<file path="config.mk">
export PLATFORM = asap7
export DESIGN_NAME = ej32_mem_arb
export DESIGN_NICKNAME = d
export VERILOG_FILES = /design/src/rtl/ej32_pkg.sv /design/src/rtl/ej32_arb_pick.sv /design/src/rtl/ej32_mem_arb.sv
export SDC_FILE = /design/constraint.sdc
export NUM_CORES = 1
export LEC_CHECK = 0
export BUFFER_PORTS_ARGS = -buffer_cell BUFx2_ASAP7_75t_R
export CORE_UTILIZATION = 30
export CORNER = TC
export DETAILED_ROUTE_END_ITERATION = 12
export GPL_TIMING_DRIVEN = 0
export PLACE_DENSITY = 0.58
export SYNTH_ARGS = -nofsm -noshare
export SYNTH_HDL_FRONTEND = slang
export SYNTH_SLANG_ARGS = --single-unit
</file>
<file path="constraint.sdc">
# times in ps, capacitances in fF
create_clock -name clk -period 378 [get_ports clk]
set_clock_uncertainty 15 [all_clocks]
set_input_delay 0 -clock clk [delete_from_list [all_inputs] [get_ports clk]]
set_output_delay 0 -clock clk [all_outputs]
set_load 1 [all_outputs]
</file>
<file path="src/rtl/ej32_pkg.sv">
// Shared types and helpers for the eJ32 memory-port arbiter.
package ej32_pkg;

  typedef enum logic [1:0] {IDLE, BURST, TAIL} arb_state_t;

  typedef enum logic [1:0] {SZ_B, SZ_S, SZ_W} ls_sz_t;

  // Encoding 3 is not a named size and falls through to a word.
  function automatic int unsigned ls_len(ls_sz_t sz);
    case (sz)
      SZ_B:    return 1;
      SZ_S:    return 2;
      default: return 4;
    endcase
  endfunction

  // Byte idx of a right-aligned word, idx 0 being the least-significant byte.
  function automatic logic [7:0] byte_at(logic [31:0] w, logic [1:0] idx);
    case (idx)
      2'd0:    return w[7:0];
      2'd1:    return w[15:8];
      2'd2:    return w[23:16];
      default: return w[31:24];
    endcase
  endfunction

endpackage

</file>
<file path="src/rtl/ej32_arb_pick.sv">
// Fetch vs load/store winner select; round-robin pointer only when EJ32_ARB_RR_EN is defined.
module ej32_arb_pick (
`ifdef EJ32_ARB_RR_EN
  input  logic clk,
  input  logic rst,
`endif
  input  logic en,
  input  logic if_req,
  input  logic ls_req,
  output logic if_win,
  output logic ls_win
);

`ifdef EJ32_ARB_RR_EN
  logic ls_last_q;
  logic conflict;

  assign conflict = en & if_req & ls_req;
  // Reset value means "IF won last", so the first conflict goes to LS.
  assign ls_win   = en & ls_req & (~if_req | ~ls_last_q);
  assign if_win   = en & if_req & ~ls_win;

  always_ff @(posedge clk or negedge rst) begin
    if (!rst) begin
      ls_last_q <= 1'b0;
    end else if (conflict) begin
      ls_last_q <= ls_win;
    end
  end
`else
  assign ls_win = en & ls_req;
  assign if_win = en & if_req & ~ls_req;
`endif

endmodule

</file>
<file path="src/rtl/ej32_mem_arb.sv">
// Byte-wide SRAM arbiter/sequencer: single-byte fetches and big-endian LS bursts.
// Round-robin arbitration is selected with EJ32_ARB_RR_EN; fixed LS priority otherwise.
module ej32_mem_arb
  import ej32_pkg::*;
#(
  parameter int unsigned AW = 17
) (
  input  logic          clk,
  input  logic          rst,
  input  logic          if_req,
  input  logic [AW-1:0] if_addr,
  output logic          if_gnt,
  output logic          if_vld,
  output logic [7:0]    if_data,
  input  logic          ls_req,
  input  logic          ls_we,
  input  logic [1:0]    ls_sz,
  input  logic [AW-1:0] ls_addr,
  input  logic [31:0]   ls_wdata,
  output logic          ls_gnt,
  output logic          ls_done,
  output logic [31:0]   ls_rdata,
  output logic          mem_cs,
  output logic          mem_we,
  output logic [AW-1:0] mem_addr,
  output logic [7:0]    mem_wdata,
  input  logic [7:0]    mem_rdata
);

  arb_state_t    state_q, state_d;
  logic [1:0]    cnt_q, cnt_d;
  logic [1:0]    last_q, last_d;   // index of the final byte, N-1
  logic          we_q, we_d;
  logic [AW-1:0] addr_q, addr_d;
  logic [31:0]   wdata_q, wdata_d;
  logic [31:0]   rdata_q, rdata_d;
  logic          rd_pend_q, rd_pend_d;
  logic          done_q;
  logic          if_vld_q;
  logic          if_win, ls_win;
  logic [1:0]    req_last;

  assign req_last = 2'(ls_len(ls_sz_t'(ls_sz)) - 1);

  ej32_arb_pick u_pick (
`ifdef EJ32_ARB_RR_EN
    .clk    (clk),
    .rst    (rst),
`endif
    .en     ((state_q == IDLE) & rst),
    .if_req (if_req),
    .ls_req (ls_req),
    .if_win (if_win),
    .ls_win (ls_win)
  );

  always_comb begin
    state_d   = state_q;
    cnt_d     = cnt_q;
    last_d    = last_q;
    we_d      = we_q;
    addr_d    = addr_q;
    wdata_d   = wdata_q;
    rd_pend_d = 1'b0;
    if_gnt    = 1'b0;
    ls_gnt    = 1'b0;
    mem_cs    = 1'b0;
    mem_we    = 1'b0;
    mem_addr  = '0;
    mem_wdata = '0;

    unique case (state_q)
      IDLE: begin
        if (ls_win) begin
          ls_gnt    = 1'b1;
          mem_cs    = 1'b1;
          mem_we    = ls_we;
          mem_addr  = ls_addr;
          mem_wdata = ls_we ? byte_at(ls_wdata, req_last) : 8'h00;
          rd_pend_d = ~ls_we;
          we_d      = ls_we;
          addr_d    = ls_addr;
          wdata_d   = ls_wdata;
          last_d    = req_last;
          if (req_last == 2'd0) begin
            state_d = TAIL;
            cnt_d   = 2'd0;
          end else begin
            state_d = BURST;
            cnt_d   = 2'd1;
          end
        end else if (if_win) begin
          if_gnt   = 1'b1;
          mem_cs   = 1'b1;
          mem_addr = if_addr;
        end
      end
      BURST: begin
        mem_cs    = 1'b1;
        mem_we    = we_q;
        mem_addr  = addr_q + {{(AW-2){1'b0}}, cnt_q};
        mem_wdata = we_q ? byte_at(wdata_q, last_q - cnt_q) : 8'h00;
        rd_pend_d = ~we_q;
        if (cnt_q == last_q) begin
          state_d = TAIL;
          cnt_d   = 2'd0;
        end else begin
          cnt_d = cnt_q + 2'd1;
        end
      end
      TAIL: begin
        state_d = IDLE;
      end
      default: begin
        state_d = IDLE;
      end
    endcase
  end

  // Load bytes arrive one cycle after issue and shift in MSB first.
  always_comb begin
    rdata_d = rdata_q;
    if (rd_pend_q) begin
      rdata_d = {rdata_q[23:0], mem_rdata};
    end
    if (ls_gnt) begin
      rdata_d = '0;
    end
  end

  always_ff @(posedge clk or negedge rst) begin
    if (!rst) begin
      state_q   <= IDLE;
      cnt_q     <= 2'd0;
      last_q    <= 2'd0;
      we_q      <= 1'b0;
      addr_q    <= '0;
      wdata_q   <= '0;
      rdata_q   <= '0;
      rd_pend_q <= 1'b0;
      done_q    <= 1'b0;
      if_vld_q  <= 1'b0;
    end else begin
      state_q   <= state_d;
      cnt_q     <= cnt_d;
      last_q    <= last_d;
      we_q      <= we_d;
      addr_q    <= addr_d;
      wdata_q   <= wdata_d;
      rdata_q   <= rdata_d;
      rd_pend_q <= rd_pend_d;
      done_q    <= (state_q == TAIL);
      if_vld_q  <= if_gnt;
    end
  end

  assign if_vld   = if_vld_q;
  assign if_data  = if_vld_q ? mem_rdata : 8'h00;
  assign ls_done  = done_q;
  assign ls_rdata = rdata_q;

endmodule

</file>
<file path="asap7_excerpts/config.mk">
# Excerpt of asap7/config.mk
# The design's config.mk overrides what is set with ?=.
export DONT_USE_CELLS          = *x1p*_ASAP7* *xp*_ASAP7*
export DONT_USE_CELLS          += SDF* ICG*
export IO_PLACER_H             ?= M4
export IO_PLACER_V             ?= M5
export PLACE_DENSITY ?= 0.60
export MIN_ROUTING_LAYER       ?= M2
export MIN_CLK_ROUTING_LAYER   ?= M4
export MAX_ROUTING_LAYER       ?= M7
</file>
<file path="asap7_excerpts/tech.lef">
# Excerpt of asap7/lef/asap7_tech_1x_201209.lef
LAYER M1
  TYPE ROUTING ;
  DIRECTION VERTICAL ;
  PITCH 0.036 ;
  WIDTH 0.018 ;
END M1
LAYER M2
  TYPE ROUTING ;
  DIRECTION HORIZONTAL ;
  WIDTH 0.018 ;
  PITCH 0.045 0.036 ;
END M2
LAYER M3
  TYPE ROUTING ;
  DIRECTION VERTICAL ;
  PITCH 0.036 ;
  WIDTH 0.018 ;
END M3
LAYER M4
  TYPE ROUTING ;
  DIRECTION HORIZONTAL ;
  PITCH 0.048 ;
  WIDTH 0.024 ;
END M4
LAYER M5
  TYPE ROUTING ;
  DIRECTION VERTICAL ;
  PITCH 0.048 ;
  WIDTH 0.024 ;
END M5
LAYER M6
  TYPE ROUTING ;
  DIRECTION HORIZONTAL ;
  PITCH 0.064 ;
  WIDTH 0.032 ;
END M6
LAYER M7
  TYPE ROUTING ;
  DIRECTION VERTICAL ;
  PITCH 0.064 ;
  WIDTH 0.032 ;
  TYPE ROUTING ;
  DIRECTION VERTICAL ;
END M7
# Excerpt of asap7/lef/asap7sc7p5t_28_R_1x_220121a.lef
SITE asap7sc7p5t
  CLASS CORE ;
  SIZE 0.054 BY 0.270 ;
END asap7sc7p5t
</file>
<file path="asap7_excerpts/setRC.tcl">
# Excerpt of asap7/setRC.tcl
# Resistance in kohm and capacitance in fF, per um of wire. Final timing uses extracted values instead.
set_layer_rc -layer M2 -resistance 4.62311E-02 -capacitance 1.84542E-01
set_layer_rc -layer M3 -resistance 3.63251E-02 -capacitance 1.53955E-01
set_layer_rc -layer M4 -resistance 2.03083E-02 -capacitance 1.89434E-01
set_layer_rc -layer M5 -resistance 1.93005E-02 -capacitance 1.71593E-01
set_layer_rc -layer M6 -resistance 1.18619E-02 -capacitance 1.76146E-01
set_layer_rc -layer M7 -resistance 1.25311E-02 -capacitance 1.47030E-01
set_wire_rc -signal -resistance 3.23151E-02 -capacitance 1.73323E-01
set_wire_rc -clock -resistance 5.13971E-02 -capacitance 1.44549E-01
</file>
<file path="asap7_excerpts/cells.lib">
/* Excerpt of the cell library that the flow read, with its values unchanged. It holds, for a
   selection of cell families, the type with the most total area after synthesis of run 1. It also
   covers part of the worst setup path after synthesis of run 1. Delay tables are given for some
   arcs of that path. Of an arc's conditions, only those that set its delay on the path are kept.
   The other tables are samples, cut to their first index points. All files have the units and
   conditions of the first. Other cells, attributes and tables are omitted. */
/* asap7/lib/NLDM/asap7sc7p5t_AO_RVT_TT_nldm_211120.lib.gz */
library (asap7sc7p5t_AO_RVT_TT_nldm_211120) {
  delay_model : table_lookup;
  capacitive_load_unit (1,ff);
  leakage_power_unit : "1pW";
  time_unit : "1ps";
  voltage_unit : "1V";
  input_threshold_pct_fall : 50;
  input_threshold_pct_rise : 50;
  nom_temperature : 25;
  nom_voltage : 0.7;
  output_threshold_pct_fall : 50;
  output_threshold_pct_rise : 50;
  slew_lower_threshold_pct_fall : 10;
  slew_lower_threshold_pct_rise : 10;
  slew_upper_threshold_pct_fall : 90;
  slew_upper_threshold_pct_rise : 90;
  operating_conditions (PVT_0P7V_25C) {
    process : 1;
    temperature : 25;
    voltage : 0.7;
  }
  cell (AO21x1_ASAP7_75t_R) {
    area : 0.08748;
    leakage_power () {
      value : 121.333;
    }
    pin (Y) {
      direction : output;
      function : "(A1 * A2) + (B)";
      max_capacitance : 46.08;
    }
    pin (A1) {
      direction : input;
      capacitance : 0.556025;
    }
    pin (A2) {
      direction : input;
      capacitance : 0.57002;
    }
    pin (B) {
      direction : input;
      capacitance : 0.570737;
    }
  }
}
/* asap7/lib/NLDM/asap7sc7p5t_INVBUF_RVT_TT_nldm_220122.lib.gz */
library (asap7sc7p5t_INVBUF_RVT_TT_nldm_211120) {
  lu_table_template (delay_template_7x7_x1) {
    variable_1 : input_net_transition;
    variable_2 : total_output_net_capacitance;
  }
  cell (INVx1_ASAP7_75t_R) {
    area : 0.04374;
    pin (Y) {
      direction : output;
      function : "!A";
      max_capacitance : 46.08;
      timing () {
        related_pin : "A";
        timing_sense : negative_unate;
        timing_type : combinational;
        cell_fall (delay_template_7x7_x1) {
          index_1 ("5, 10, 20, 40, 80, 160, 320");
          index_2 ("0.72, 1.44, 2.88, 5.76, 11.52, 23.04, 46.08");
          values ( \
            "6.00518, 8.39622, 13.0781, 22.4237, 41.1426, 78.379, 153.031", \
            "7.71302, 10.1596, 14.8368, 24.1492, 42.761, 80.0613, 154.617", \
            "10.1061, 13.3743, 18.4017, 27.697, 46.399, 83.5346, 158.105", \
            "13.269, 17.8226, 24.5832, 35.049, 53.655, 90.7296, 165.181", \
            "17.3575, 23.7179, 33.1966, 47.1425, 68.0362, 105.158, 179.514", \
            "22.5185, 31.2389, 44.3655, 63.7283, 92.1292, 134.491, 208.906", \
            "28.6074, 40.4989, 58.5851, 85.3283, 124.678, 182.428, 267.697" \
          );
        }
      }
    }
    pin (A) {
      direction : input;
      capacitance : 0.619928;
    }
  }
}
/* asap7/lib/NLDM/asap7sc7p5t_OA_RVT_TT_nldm_211120.lib.gz */
library (asap7sc7p5t_OA_RVT_TT_nldm_211120) {
  cell (OA211x2_ASAP7_75t_R) {
    area : 0.11664;
    leakage_power () {
      value : 158.446;
    }
    pin (Y) {
      direction : output;
      function : "(A1 * B * C) + (A2 * B * C)";
      max_capacitance : 92.16;
    }
    pin (A1) {
      direction : input;
      capacitance : 0.488092;
    }
    pin (A2) {
      direction : input;
      capacitance : 0.516908;
    }
    pin (B) {
      direction : input;
      capacitance : 0.393812;
    }
    pin (C) {
      direction : input;
      capacitance : 0.404454;
    }
  }
}
/* asap7/lib/NLDM/asap7sc7p5t_SEQ_RVT_TT_nldm_220123.lib */
library (asap7sc7p5t_SEQ_RVT_TT_nldm_220123) {
  power_lut_template (passive_power_template_7x1) {
    variable_1 : input_transition_time;
  }
  cell (DFFASRHQNx1_ASAP7_75t_R) {
    area : 0.37908;
    leakage_power () {
      value : 288.555;
    }
    pin (QN) {
      direction : output;
      function : "IQN";
      max_capacitance : 46.08;
    }
    pin (CLK) {
      direction : input;
      capacitance : 0.462899;
      internal_power () {
        when : "(!D * !RESETN * !SETN * !QN)";
        rise_power (passive_power_template_7x1) {
          index_1 ("5, 10, 20");
          values ( \
            "0.267014, 0.264108, 0.259228" \
          );
        }
      }
    }
    pin (D) {
      direction : input;
      capacitance : 0.561679;
    }
    pin (RESETN) {
      direction : input;
      capacitance : 0.73979;
    }
    pin (SETN) {
      direction : input;
      capacitance : 1.07945;
    }
    ff (IQN,IQNN) {
      clear : "!SETN";
      clocked_on : "CLK";
      next_state : "!D";
      preset : "!RESETN";
    }
  }
}
/* asap7/lib/NLDM/asap7sc7p5t_SIMPLE_RVT_TT_nldm_211120.lib.gz */
library (asap7sc7p5t_SIMPLE_RVT_TT_nldm_211120) {
  lu_table_template (delay_template_7x7_x1) {
    variable_1 : input_net_transition;
    variable_2 : total_output_net_capacitance;
  }
  cell (FAx1_ASAP7_75t_R) {
    area : 0.20412;
    pin (CON) {
      direction : output;
      function : "(!A * !B) + (!A * !CI) + (!B * !CI)";
      max_capacitance : 46.08;
      timing () {
        related_pin : "CI";
        timing_sense : negative_unate;
        timing_type : combinational;
        when : "(!A * B)";
        cell_rise (delay_template_7x7_x1) {
          index_1 ("5, 10, 20, 40, 80, 160, 320");
          index_2 ("0.72, 1.44, 2.88, 5.76, 11.52, 23.04, 46.08");
          values ( \
            "18.5292, 24.3588, 35.7799, 58.4032, 103.493, 193.529, 373.62", \
            "20.0723, 25.8776, 37.3081, 60.1437, 105.255, 195.299, 375.353", \
            "23.0903, 28.9828, 40.3977, 63.193, 108.287, 198.24, 378.392", \
            "29.4827, 35.5839, 47.0042, 69.6555, 114.823, 204.723, 384.704", \
            "38.4409, 46.6601, 60.2238, 83.0802, 127.573, 217.715, 398.184", \
            "50.8361, 61.5532, 79.7082, 108.747, 155.583, 244.996, 424.536", \
            "67.4513, 81.5754, 105.874, 144.815, 205.82, 300.854, 479.231" \
          );
        }
      }
    }
    pin (SN) {
      direction : output;
      function : "(A * B * !CI) + (A * !B * CI) + (!A * B * CI) + (!A * !B * !CI)";
      max_capacitance : 46.08;
    }
    pin (A) {
      direction : input;
      capacitance : 1.82696;
    }
    pin (B) {
      direction : input;
      capacitance : 1.99671;
    }
    pin (CI) {
      direction : input;
      capacitance : 1.49446;
    }
  }
  cell (NAND2x1_ASAP7_75t_R) {
    area : 0.08748;
    leakage_power () {
      value : 91.2355;
    }
    pin (Y) {
      direction : output;
      function : "(!A) + (!B)";
      max_capacitance : 46.08;
    }
    pin (A) {
      direction : input;
      capacitance : 0.990183;
    }
    pin (B) {
      direction : input;
      capacitance : 0.990331;
    }
  }
  cell (NOR2x1_ASAP7_75t_R) {
    area : 0.08748;
    leakage_power () {
      value : 82.0628;
    }
    pin (Y) {
      direction : output;
      function : "(!A * !B)";
      max_capacitance : 46.08;
    }
    pin (A) {
      direction : input;
      capacitance : 1.00136;
    }
    pin (B) {
      direction : input;
      capacitance : 1.01718;
    }
  }
  cell (OR4x1_ASAP7_75t_R) {
    area : 0.10206;
    pin (Y) {
      direction : output;
      function : "(A) + (B) + (C) + (D)";
      max_capacitance : 46.08;
      timing () {
        related_pin : "D";
        timing_sense : positive_unate;
        timing_type : combinational;
        cell_fall (delay_template_7x7_x1) {
          index_1 ("5, 10, 20, 40, 80, 160, 320");
          index_2 ("0.72, 1.44, 2.88, 5.76, 11.52, 23.04, 46.08");
          values ( \
            "36.674, 40.7448, 47.3437, 58.3922, 78.1093, 115.792, 190.54", \
            "37.6846, 41.7428, 48.3407, 59.393, 79.099, 116.809, 191.546", \
            "39.549, 43.6281, 50.2253, 61.2706, 80.98, 118.685, 193.412", \
            "42.9612, 47.0284, 53.5922, 64.6341, 84.3385, 122.039, 196.768", \
            "47.8582, 52.0525, 58.8766, 70.0989, 89.9795, 127.712, 202.461", \
            "54.7942, 59.236, 66.3184, 77.8726, 98.0583, 136.125, 210.858", \
            "65.7483, 70.5089, 78.165, 90.1969, 110.737, 148.931, 224.166" \
          );
        }
      }
    }
    pin (A) {
      direction : input;
      capacitance : 0.596175;
    }
    pin (B) {
      direction : input;
      capacitance : 0.551855;
    }
    pin (C) {
      direction : input;
      capacitance : 0.547777;
    }
    pin (D) {
      direction : input;
      capacitance : 0.567232;
    }
  }
}
</file>
; ---- The excerpt's cells in the synthesized netlist of run 1
[synth_cells_by_type]
columns = lib_cell, count, total_area_um2
row1 = DFFASRHQNx1, 91, 34.496
row2 = AO21x1, 76, 6.648
row3 = NOR2x1, 59, 5.161
row4 = NAND2x1, 38, 3.324
row5 = OA211x2, 25, 2.916
row6 = INVx1, 52, 2.274
row7 = OR4x1, 5, 0.510
row8 = FAx1, 1, 0.204
row9 = other types (19), 170, 18.138
row10 = total, 517, 73.673

; ---- Cell delays on the worst setup path before layout of run 1
; No wires, ideal clock.
[synth_launch]
kind = reg-to-output
launch_clk_at_ps = 0.0
[synth_arcs]
columns = lib_cell, pins, edge_in_out, in_slew_ps, fanout, output_load_fF, arc_delay_ps, t_out_ps
row1 = DFFASRHQNx1, CLK to QN, rise to fall, 0.0, 6, 4.18, 71.6, 71.6
row2 = OR2x2, B to Y, fall to fall, 46.4, 1, 1.49, 34.7, 106.3
row3 = FAx1, CI to CON, fall to rise, 12.5, 1, 0.62, 20.0, 126.3
row4 = INVx1, A to Y, rise to fall, 38.8, 6, 3.59, 26.8, 153.1
row5 = OR5x1, D to Y, fall to fall, 31.7, 5, 3.58, 64.6, 217.7
row6 = OR4x1, D to Y, fall to fall, 36.3, 1, 0.96, 43.7, 261.4
row7 = XOR2x2, B to Y, fall to fall, 16.1, 1, 0.50, 26.9, 288.3
row8 = AO222x2, B2 to Y, fall to fall, 9.0, 1, 1.00, 42.0, 330.3
[synth_capture]
arrival_time_ps = 330.3
required_ps = 363.0
setup_slack_ps = 32.7

==> results.md, run 1 <==
Cells and area:
- After the last flow step, the layout net total stands at approximately 1,100.
- Leaving out fill and tap cells, the most frequent cell in the layout is BUFx2.
- In the layout the commonest cells are BUFx2, DFFASRHQNx1, TIEHIx1.
- The share of the core filled with cells is a little under half.
- The area added between synthesis and finish is 54.1%.
- The finished cells cover approximately 110 um^2.
- The number of antenna diodes in the final layout is 0.
- Of the cells placed in the final design, the portion with a size suffix greater than 1 is 55.3%.

Power:
- The reported net switching power is approximately 0.65 mW.
- The power per cell area is 15,600 mW/mm^2.
- For this design the static power due to leakage is 83.0 nW.
- The clock power share is 10.5%.
- VDD sags by at most 4.74 mV.
- The total power draw is approximately 1.8 mW.
- The part of the total power dissipated in sequential elements is 32.9%.
- The internal portion of the total power is 1.13 mW.
- The switching part of the total is 36.4%.
- The combinational group share of total power is about 57%.

Floorplanning:
- The initial cell density of the core is 30.7%.
- The core outline area is 240 um^2.
- From bottom edge to top edge, the die measures roughly 18 um.
- The die span in x is 17.7 um.
- The count of standard-cell rows is 57.
- The die covers 312 um^2.
- 152 I/O pins were placed.

Clock tree:
- The number of clock buffers added by TritonCTS is 9.
- The cell sitting at the root of the clock tree is a BUFx4.
- The H-tree generated during clock tree synthesis spans 3 levels.
- The number of sinks handled by clock tree synthesis is 91.
- The CTS clock-pin slew for the worst setup and hold paths is 28 ps.
- TritonCTS built the clock tree.
- The largest buffer count on any clock path is 2.
- The insertion delay of the later-clocked pin in the worst-skew pair is between 60 and 70 ps.

Placed design:
- The placed instances occupy a cell area of around 93 um^2.
- The wire-length estimate of the detail-placed layout is 1480 um.
- The count of buffers added on input and output ports is about 150.
- At the end of routability-driven placement, the weighted congestion stood at 0.536.

STA:
- The post-route setup TNS is -199 ps.
- The worst pin sits at a relative slew slack of 69.0%.
- Setup repair after global routing could not meet its margin everywhere.
- The minimum hold slack is -0.267 ps.
- Setup violations remaining at the end of the flow were counted as 10.
- At the pin with the least slew margin, the transition time is 99.3 ps.
- Across all setup checks in the final design, the least slack found is -30.3 ps.
- After layout, the minimum clock period comes to 408 ps.
- The final hold violation count is 2.
- The fraction of the cycle the final worst path needs is 108%.
- Static timing analysis puts the maximum clock frequency at approximately 2400 MHz.
- The number of slew-limit violations in the final report is 0.

Global routing:
- The number of global-route vias before repair is roughly 6,400.
- The first global-routing pass estimated 3240 um of wire.
- In the global route stage, overall resource usage came out at about 8%.
- Entering global routing, the biggest net connects 39 pins.
- The total congestion overflow after global routing is 0.

Detailed routing:
- The remaining antenna violation count is 0.
- The average detailed-routed wire length per instance is 1.86 um.
- The DRC violation count after routing is 0.
- The number of DRC markers in iteration 0 is 135.
- The number of vias after detailed routing is between 6,000 and 7,000.
- For this run, the detailed router's first-pass iteration total came to 3.
- In the routed layout, each cell is associated on average with a via count of ~6.
- The total wirelength of the detailed-routed design is 2130 um.

Critical path:
- The worst path arrival time is 393 ps.
- The required arrival time at the worst endpoint is between 300 and 400 ps.
- The setup path with the least slack is of type flop to output pin.
- The worst setup path is launched from a flop.
- The worst setup path is captured at an output pin.
- The peak fanout along the critical path is 3.

Flow run:
- Max-cap violations in this run came to 0.

Yosys:
- The count of state elements after synthesis is between 90 and 100.
- Sequential elements use 46.8% of the synthesized area.
- Synthesis produced a netlist whose cell count is 517.
- The distinct cell type count of the synthesized netlist is 27.
- The mapped netlist covers 73.7 um^2.
- The count of synthesis-stage warnings from yosys is 1.
- The average footprint of a synthesized cell is 0.143 um^2.

Status:
- The run finished, with violations left.
- The checks that failed: negative hold slack, negative setup slack.

Worst hold path:
- The tightest min-delay check is of the primary input to async pin type.
-- stage by stage --
step | hold slack, ps | setup slack [ps] | cells
final | -0.267 | -30.3 | 1142
after global routing | -0.186 | -46.6 | 1142
after CTS | -29.2 | -35.9 | 1077
after detailed placement | -2.47 | -8.87 | 872
after global placement | 2.03 | -77.7 | 870
after floorplan | -36.2 | 32.7 | 607
-- final cells by class --
class,instances,area (um^2)
Buffer,34,2.65
Clock buffer,13,1.68
Clock inverter,2,0.190
Fill cell,1340,127
Inverter,52,2.27
Multi-Input combinational cell,339,34.4
Sequential cell,91,34.5
Tap cell,114,3.32
Tie cell,91,3.98
Timing Repair Buffer,406,30.5
-- sequential cells by signal, summed over array words and instances, names as in the netlist --
signal     flops
ls_done        1
rd_pend_q      1
ls_rdata      32
last_q         2
we_q           1
wdata_q       32
if_vld         1
addr_q        17
cnt_q          2
state_q        2
-- routing by layer --
layer  global-route usage, %  vias up  wire length [um]
M1                         -     2671                 -
M6                         0        0                 0
M5                      2.75        0                90
M7                         0        -                 0
M2                      18.1     3675               824
M4                      2.02       86               164
M3                      16.4      361              1050
-- what timing repair did --
item	in CTS	in global routing
endpoints found under the setup margin	24	22
hold buffers	180	65
pin swaps	30	7
hold endpoints to repair	157	57
setup buffers	10	0
gates resized for setup	15	6
-- cell families after synthesis --
group / Yosys count / synth area share [%]
flip-flops: 91 / 46.8
adder cells (fa/ha/maj): 1 / 0.277
AO/OA/AOI/OAI: 165 / 24.3
AND/OR/NAND/NOR: 159 / 19.0
XOR/XNOR: 14 / 3.05
other: 1 / 0.0594
buffers and inverters: 86 / 6.45
-- critical path: stages, from the launching register on --
cell and delay, ps:
DFFASRHQNx1 67, OR2x2 30, FAx1 20, INVx1 21
OR5x1 58, OR4x1 43, XOR2x2 28, AO222x2 41
BUFx3 19
-- power groups by stage --
| stage | combinational (mW) | clock (mW) | sequential [mW] |
|---|---|---|---|
| 3_3_place_gp | 0.831 | 0 | 0.598 |
| 5_1_grt | 1.06 | 0.197 | 0.594 |
| 2_1_floorplan | 0.639 | 0 | 0.586 |
| 3_5_place_dp | 0.837 | 0 | 0.599 |
| 6_report | 1.00 | 0.186 | 0.584 |
| 4_1_cts | 0.989 | 0.189 | 0.585 |
-- synth_stat cells --
cell	count	area [um^2]
AND2x2	33	2.89
AND3x1	8	0.700
AND4x1	1	0.102
AO21x1	76	6.65
AO221x1	1	0.146
AO222x2	13	2.27
AO22x1	8	1.05
AO32x1	3	0.350
AOI21x1	8	0.933
AOI22x1	8	1.17
BUFx2	34	2.48
DFFASRHQNx1	91	34.5
FAx1	1	0.204
INVx1	52	2.27
NAND2x1	38	3.32
NOR2x1	59	5.16
OA211x2	25	2.92
OA21x2	20	2.04
OAI21x1	2	0.233
OAI22x1	1	0.146
OR2x2	7	0.612
OR3x1	7	0.612
OR4x1	5	0.510
OR5x1	1	0.117
TIEHIx1	1	0.0437
XNOR2x2	2	0.321
XOR2x2	12	1.92
-- final timing paths --
path,from,endpoint,slack [ps],cells past startpoint
worst max-delay path,addr_q[0],mem_addr[16],-30,8
worst min-delay path,rst,ls_rdata[15],-0.3,6
worst max register to register,state_q[1],wdata_q[10],75,8
worst min register to register,state_q[0],ls_done,56,2
max in group asynchronous,rst,wdata_q[30],300,7
min in group clk,ls_wdata[18],wdata_q[18],3,6
No activity file was read; power rests on OpenSTA's default activity.
==> run 2: changes to the inputs <==
==> constraint.sdc (replaced) <==
# times in ps, capacitances in fF
create_clock -name clk -period 378 [get_ports clk]
set_clock_uncertainty 15 [all_clocks]
set_input_delay 56.7 -clock clk [delete_from_list [all_inputs] [get_ports clk]]
set_output_delay 56.7 -clock clk [all_outputs]
set_load 1 [all_outputs]
==> results.md, run 2 (synthesis gave the netlist of run 1 again) <==
Critical path:
- The peak fanout along the critical path is 5 (+2).
- The critical path class is flop to output pin.
- The reg-to-reg critical path endpoint is cnt_q[1].
- The depth of the worst register-to-register path came to 8 (unchanged).
- The worst path arrival time is 403 ps (+10 ps).
- The required arrival time at the worst endpoint is 306 ps (-57 ps).
- The minimum setup slack among reg-to-reg paths is 81 ps (+6 ps).
- The source of the worst register-to-register timing path is cnt_q[1].
- The type of element capturing the critical path is an output pin.
- STA classifies the critical path startpoint as a flop.

Global routing:
- The number of global-route vias before repair was 5,883 (-8.7%).
- The total congestion overflow after global routing came to 0 (unchanged).
- The first-pass GRT wire length is 3120 um (-3.7%).
- The global-route total usage across every layer is 7.88% (-0.15 points).
- The largest net degree at the start of global routing is 36 (-7.7%).

Floorplanning:
- The initial cell density of the core is 30.7% (unchanged).
- The count of standard-cell rows came to 57 (unchanged).
- The die area is 312 um^2 (unchanged).
- The core outline area is 240 um^2 (unchanged).
- The height of the die came to 17.7 um (unchanged).
- The die span in x is 17.7 um (unchanged).
- The number of top-level pins is 152 (unchanged).

Power:
- The part of the total power dissipated in sequential elements is 34.7% (+1.8 points).
- The combinational group share of total power is 55.3% (-1.3 points).
- The switching part of the total came to 37.4% (+1.0 points).
- The cell-internal power is 1.06 mW (-6.4%).
- The worst IR drop on VDD came to 4.30 mV (-9.1%).
- The reported net switching power is 0.631 mW (-2.2%).
- The clock power share is 10.0% (-0.5 points).
- The leakage power was 76.0 nW (-8.5%).
- The power per cell area is 16,500 mW/mm^2 (+5.5%).

Worst hold path:
- The depth of the worst hold-timing path is 3.
- For hold timing, the worst endpoint is wdata_q[16].
- The startpoint of the worst hold path is ls_wdata[16].
- The classification of the worst-slack hold path is primary input to flop.

STA:
- The number of slew-limit violations in the final report is 0 (unchanged).
- The number of failing setup endpoints in the final timing report came to 23 (+13).
- The fraction of the cycle the final worst path needs is 126% (+18 points).
- The shortest clock period the worst path allows after layout came to 475 ps (+66.7 ps).
- The headroom to the max-slew limit was 64.4% (-4.5 points).
- The slew at the pin with the worst max-slew slack is 114 ps (+14.5 ps).
- The minimum hold slack is 7.26 ps (+7.52 ps).
- Setup repair after global routing could not meet its margin everywhere.
- The post-route setup TNS came to -1210 ps (-1011 ps).
- The minimum setup slack in the final design is -97.1 ps (-66.7 ps).
- The fmax was 2100 MHz (-14%).
- The final hold violation count came to 0 (-2).

Clock tree:
- The largest buffer count on any clock path is 2 (unchanged).
- TritonCTS built the clock tree.
- The number of sinks handled by clock tree synthesis was 91 (unchanged).
- The CTS clock-pin slew for the worst setup and hold paths was 30 ps (about the same).
- The H-tree depth reported by CTS is 3 (unchanged).
- The total clock buffers created by CTS came to 9 (unchanged).
- CTS placed an instance of BUFx4 at the clock tree root.
- The insertion delay of the later-clocked pin in the worst-skew pair came to 67 ps (+2 ps).

Detailed routing:
- The number of DRC markers in iteration 0 was 137 (+1.5%).
- The DRC violation count after routing came to 0 (unchanged).
- The number of vias after detailed routing was 6,208 (-8.6%).
- The number of detailed-route iterations in the first pass is 4 (+1).
- The total wirelength of the detailed-routed design was 2030 um (-4.7%).
- The average detailed-routed wire length per instance came to 2.10 um (+12%).
- The detail-routed via count per cell is 6.42 (+7.9%).
- The remaining antenna violation count is 0 (unchanged).

Cells and area:
- The post-layout instance count excluding filler cells was 967 (-15%).
- The proportion of layout cells with a drive suffix above 1 is 46.8% (-8.5 points).
- The most frequent standard cell in the layout excluding fill and tap cells is BUFx2.
- The area used by sequential logic in the layout was 34.5 um^2 (unchanged).
- The area added between synthesis and finish is 38.9%.
- The number of inserted diodes came to 0 (unchanged).
- The number of nets in the final layout is 931 (-16%).
- The area used by multi-input combinational logic is 34.6 um^2 (+0.64%).
- The layout filler cell count is 1,303 (-2.8%).
- The top cell types in the final layout, fill and taps aside, are BUFx2, DFFASRHQNx1, TIEHIx1.

Placed design:
- The last weighted congestion value of the routability-driven placer was 0.535 (-0.32%).
- The number of buffers added on ports is 149 (unchanged).
- The count of placed standard cells including taps is 872 (unchanged).
- The detailed placement HPWL is 1490 um (+0.96%).

Flow run:
- The max-cap check violation count came to 0 (unchanged).

Status:
- The checks that failed: negative setup slack.
- The run finished, with violations left.
==> run 2: metal layers <==
layer  share of wire [%]  wire (um)  up-vias  GRT usage [%]
M3                    46        937      377           15.0
M5                   4.7         95        0           2.96
M4                   8.4        170       90           2.50
M6                     0          0        0              0
M1                     -          -     2321              -
M2                    41        823     3420           18.3
M7                     0          0        -              0
==> run 2: layout make-up <==
cell class	count	area share [%]
plain buffers	34	3.48
clock buffers	11	1.17
clock inverters	4	0.413
inverters	52	2.24
multi-input cells	339	33.8
flip-flops and latches	91	33.7
well taps	114	3.25
tie cells	91	3.89
repair buffers	231	18.0
==> run 2: power by group through the flow <==
stage          combinational, mW  clock, mW  sequential, mW
2_1_floorplan              0.640          0           0.586
3_3_place_gp               0.830          0           0.599
3_5_place_dp               0.836          0           0.598
4_1_cts                    0.930      0.171           0.586
5_1_grt                    0.982      0.181           0.594
6_report                   0.933      0.169           0.585
==> run 2: per-stage QoR <==
stage          utilization [%]  instance area [um^2]  setup slack [ps]  power, mW
3_3_place_gp              38.2                  91.8              -189       1.43
2_1_floorplan                -                  77.6             -21.7       1.23
5_1_grt                   42.6                   102              -112       1.76
3_5_place_dp              38.5                  92.5             -62.7       1.43
4_1_cts                   42.3                   102              -103       1.69
6_report                  42.6                   102             -97.1       1.69
==> run 2: worst max-delay path: stages (launching register included) <==
cell and delay, ps:
DFFASRHQNx1 67, OR2x2 31, FAx1 20, INVx1 20
OR5x1 65, OR4x1 45, XOR2x2 28, AO222x2 41
BUFx3 19
==> run 2: repair_timing <==
item                                   4_1_cts  5_1_grt
pin swaps                                   40       23
cloned                                       2        0
endpoints found under the hold margin       72        0
setup endpoints to repair                   29       27
resized for setup                           70        2
hold buffers                                53        0
setup buffers                               19        7
==> run 2: worst max path at each step <==
stage                   from            to  slack (ps)  cells past startpoint
floorplan           cnt_q[0]  mem_addr[16]         -22                      7
global route        cnt_q[0]  mem_addr[16]        -112                      8
detailed placement  cnt_q[0]  mem_addr[16]         -63                      8
finish              cnt_q[0]  mem_addr[16]         -97                      8
CTS                 cnt_q[0]  mem_addr[16]        -103                      8
global placement         rst        mem_we        -189                      8
==> run 3: changes to the inputs <==
Settings changed: RECOVER_POWER set to 100.
==> results.md, run 3 (synthesis gave the netlist of run 1 again) <==
Status:
- The run finished, with violations left.
- The final reports fail on negative setup slack.

Detailed routing:
- The detail-routed via count per cell was 6.42 (unchanged).
- The total wirelength of the detailed-routed design was 2030 um (about the same).
- The average detailed-routed wire length per instance was 2.10 um (about the same).
- The number of vias after detailed routing is 6,208 (unchanged).
- The DRC violation count after routing came to 0 (unchanged).
- The sum of M3 wire segment lengths after detailed routing is 939 um (+0.21%).
- The M4 wirelength from detailed routing was 168 um (-1.2%).
- The number of detailed-route iterations in the first pass is 4 (unchanged).
- The number of DRC markers in iteration 0 was 104 (-24%).
- The detailed-routing wirelength on M2 is 825 um (+0.24%).
- The remaining antenna violation count is 0 (unchanged).

Cells and area:
- The area used by multi-input combinational logic is 34.5 um^2 (-0.34%).
- The most frequent standard cell in the layout excluding fill and tap cells is BUFx2.
- The number of inserted diodes is 0 (unchanged).
- The proportion of layout cells with a drive suffix above 1 was 46.5% (-0.23 points).
- The area added between synthesis and finish is 37.1%.
- The number of nets in the final layout came to 931 (unchanged).
- The share of the core filled with cells came to 42.1% (-0.55 points).
- The area used by sequential logic in the layout is 34.5 um^2 (unchanged).
- The final instance area is 101 um^2 (-1.3%).
- The top cell types in the final layout, fill and taps aside, are BUFx2, DFFASRHQNx1, TIEHIx1.
- The layout filler cell count is 1,313 (+0.77%).

Critical path:
- STA classifies the critical path endpoint as an output pin.
- The worst path arrival time is 404 ps (about the same).
- The critical path class is flop to output pin.
- The peak fanout along the critical path is 5 (unchanged).
- The worst setup path is launched from a flop.
- The required arrival time at the worst endpoint is 306 ps (about the same).
- The startpoint identified for the worst register-to-register timing path is cnt_q[1].
- The start point of the critical path is cnt_q[0].

STA:
- The slew at the pin with the worst max-slew slack is 174 ps (+59.8 ps).
- The post-route setup TNS is -1387 ps (-177 ps).
- The minimum hold slack is 6.97 ps (-0.286 ps).
- The shortest clock period the worst path allows after layout is 475 ps (+0.329 ps).
- The fmax is 2100 MHz (about the same).
- The fraction of the cycle the final worst path needs came to 126% (about the same).
- Setup repair after global routing could not meet its margin everywhere.
- The number of failing setup endpoints in the final timing report came to 27 (+17%).
- The final hold violation count came to 0 (unchanged).
- The headroom to the max-slew limit is 45.7% (-19 points).
- The number of slew-limit violations in the final report is 0 (unchanged).
- The minimum setup slack in the final design is -97.4 ps (-0.329 ps).

Worst hold path:
- The classification of the worst-slack hold path is primary input to flop.
- The startpoint identified for the worst hold timing path is ls_wdata[21].

Clock tree:
- The number of sinks handled by clock tree synthesis came to 91 (unchanged).
- The H-tree depth reported by CTS is 3 (unchanged).
- The CTS clock-pin slew for the worst setup and hold paths is 29 ps (about the same).
- The largest buffer count on any clock path is 2 (unchanged).
- TritonCTS built the clock tree.
- The insertion delay of the later-clocked pin in the worst-skew pair is 67 ps (about the same).
- The root buffer cell chosen for the clock tree is BUFx4.
- The total clock buffers created by CTS is 9 (unchanged).

Global routing:
- The total congestion overflow after global routing is 0 (unchanged).
- The global-route total usage across every layer is 7.88% (unchanged).
- The first-pass GRT wire length is 3120 um (unchanged).
- The number of global-route vias before repair is 5,883 (unchanged).
- The largest net degree at the start of global routing is 36 (unchanged).

Power:
- The leakage power was 73.1 nW (-3.7%).
- The clock power share is 10.1% (about the same).
- The power per cell area is 16,500 mW/mm^2 (+0.11%).
- The combinational group share of total power is 54.8% (-0.5 points).
- The part of the total power dissipated in sequential elements is 35.1% (+0.4 points).
- The reported net switching power was 0.629 mW (-0.44%).
- The switching part of the total is 37.7% (+0.28 points).
- The cell-internal power is 1.04 mW (-1.6%).
- The total power draw was 1.67 mW (-1.2%).
- The worst IR drop on VDD is 4.27 mV (-0.85%).

Floorplanning:
- The die span in x was 17.7 um (unchanged).
- The die area is 312 um^2 (unchanged).
- The initial cell density of the core is 30.7% (unchanged).
- The count of standard-cell rows is 57 (unchanged).
- The core outline area was 240 um^2 (unchanged).
- The number of top-level pins is 152 (unchanged).
- The height of the die is 17.7 um (unchanged).

Placed design:
- The number of buffers added on ports is 149 (unchanged).
- The detailed placement HPWL is 1490 um (unchanged).
- The last weighted congestion value of the routability-driven placer is 0.535 (unchanged).
- The total placed instance area is 92.5 um^2 (unchanged).

Flow run:
- The max-cap check violation count is 0 (unchanged).
-- run 3: cell count changes in the layout (fill, tap and decap cells not counted), moves of 2 or more --
cell | before | now
BUFx6f | 12 | 7
BUFx2 | 199 | 216
BUFx3 | 48 | 39
BUFx16f | 2 | 0
-- run 3: metal layers --
layer | global-route usage (%) | vias up | part of all wire, %
M1 | - | 2321 | -
M2 | 18.3 | 3429 | 41
M3 | 15.0 | 367 | 46
M4 | 2.50 | 91 | 8.3
M5 | 2.96 | 0 | 4.7
M6 | 0 | 0 | 0
M7 | 0 | - | 0
-- run 3: path summary, 6_finish.rpt --
check	cells after the start	slack, ps	end
worst min register to register	2	51	rd_pend_q
worst max-delay path	8	-97	mem_addr[16]
max in group asynchronous	3	264	addr_q[13]
min in group asynchronous	3	25	ls_rdata[24]
worst max register to register	8	55	cnt_q[1]
worst min-delay path	3	7	wdata_q[21]
-- run 3: layout make-up --
cell class	instances	share of cell area, %
plain buffers	34	3.12
clock buffers	11	1.18
clock inverters	4	0.418
inverters	52	2.25
multi-input cells	339	34.1
flip-flops and latches	91	34.1
well taps	114	3.29
tie cells	91	3.94
repair buffers	231	17.5
-- run 3: critical path: stages, from the launching register on --
cell and delay, ps:
DFFASRHQNx1 67, OR2x2 31, FAx1 20, INVx1 20
OR5x1 65, OR4x1 45, XOR2x2 28, AO222x2 41
BUFx3 19
-- run 3: per-stage QoR --
stage	cells	worst slack [ps]
floorplan	607	-21.7
global placement	870	-189
detailed placement	872	-62.7
CTS	960	-103
global route	967	-112
finish	967	-97.4
-- run 3: timing repair --
action,CTS,global route
pin swaps,40,23
setup buffers,19,7
resized for setup,70,2
hold endpoints to repair,72,0
cloned,2,0
hold buffers,53,0
setup endpoints to repair,29,27
-- run 3: power groups by stage --
stage | logic (mW) | registers [mW] | clock network [mW]
2_1_floorplan | 0.640 | 0.586 | 0
3_3_place_gp | 0.830 | 0.599 | 0
3_5_place_dp | 0.836 | 0.598 | 0
4_1_cts | 0.930 | 0.586 | 0.171
5_1_grt | 0.962 | 0.594 | 0.181
6_report | 0.914 | 0.585 | 0.169
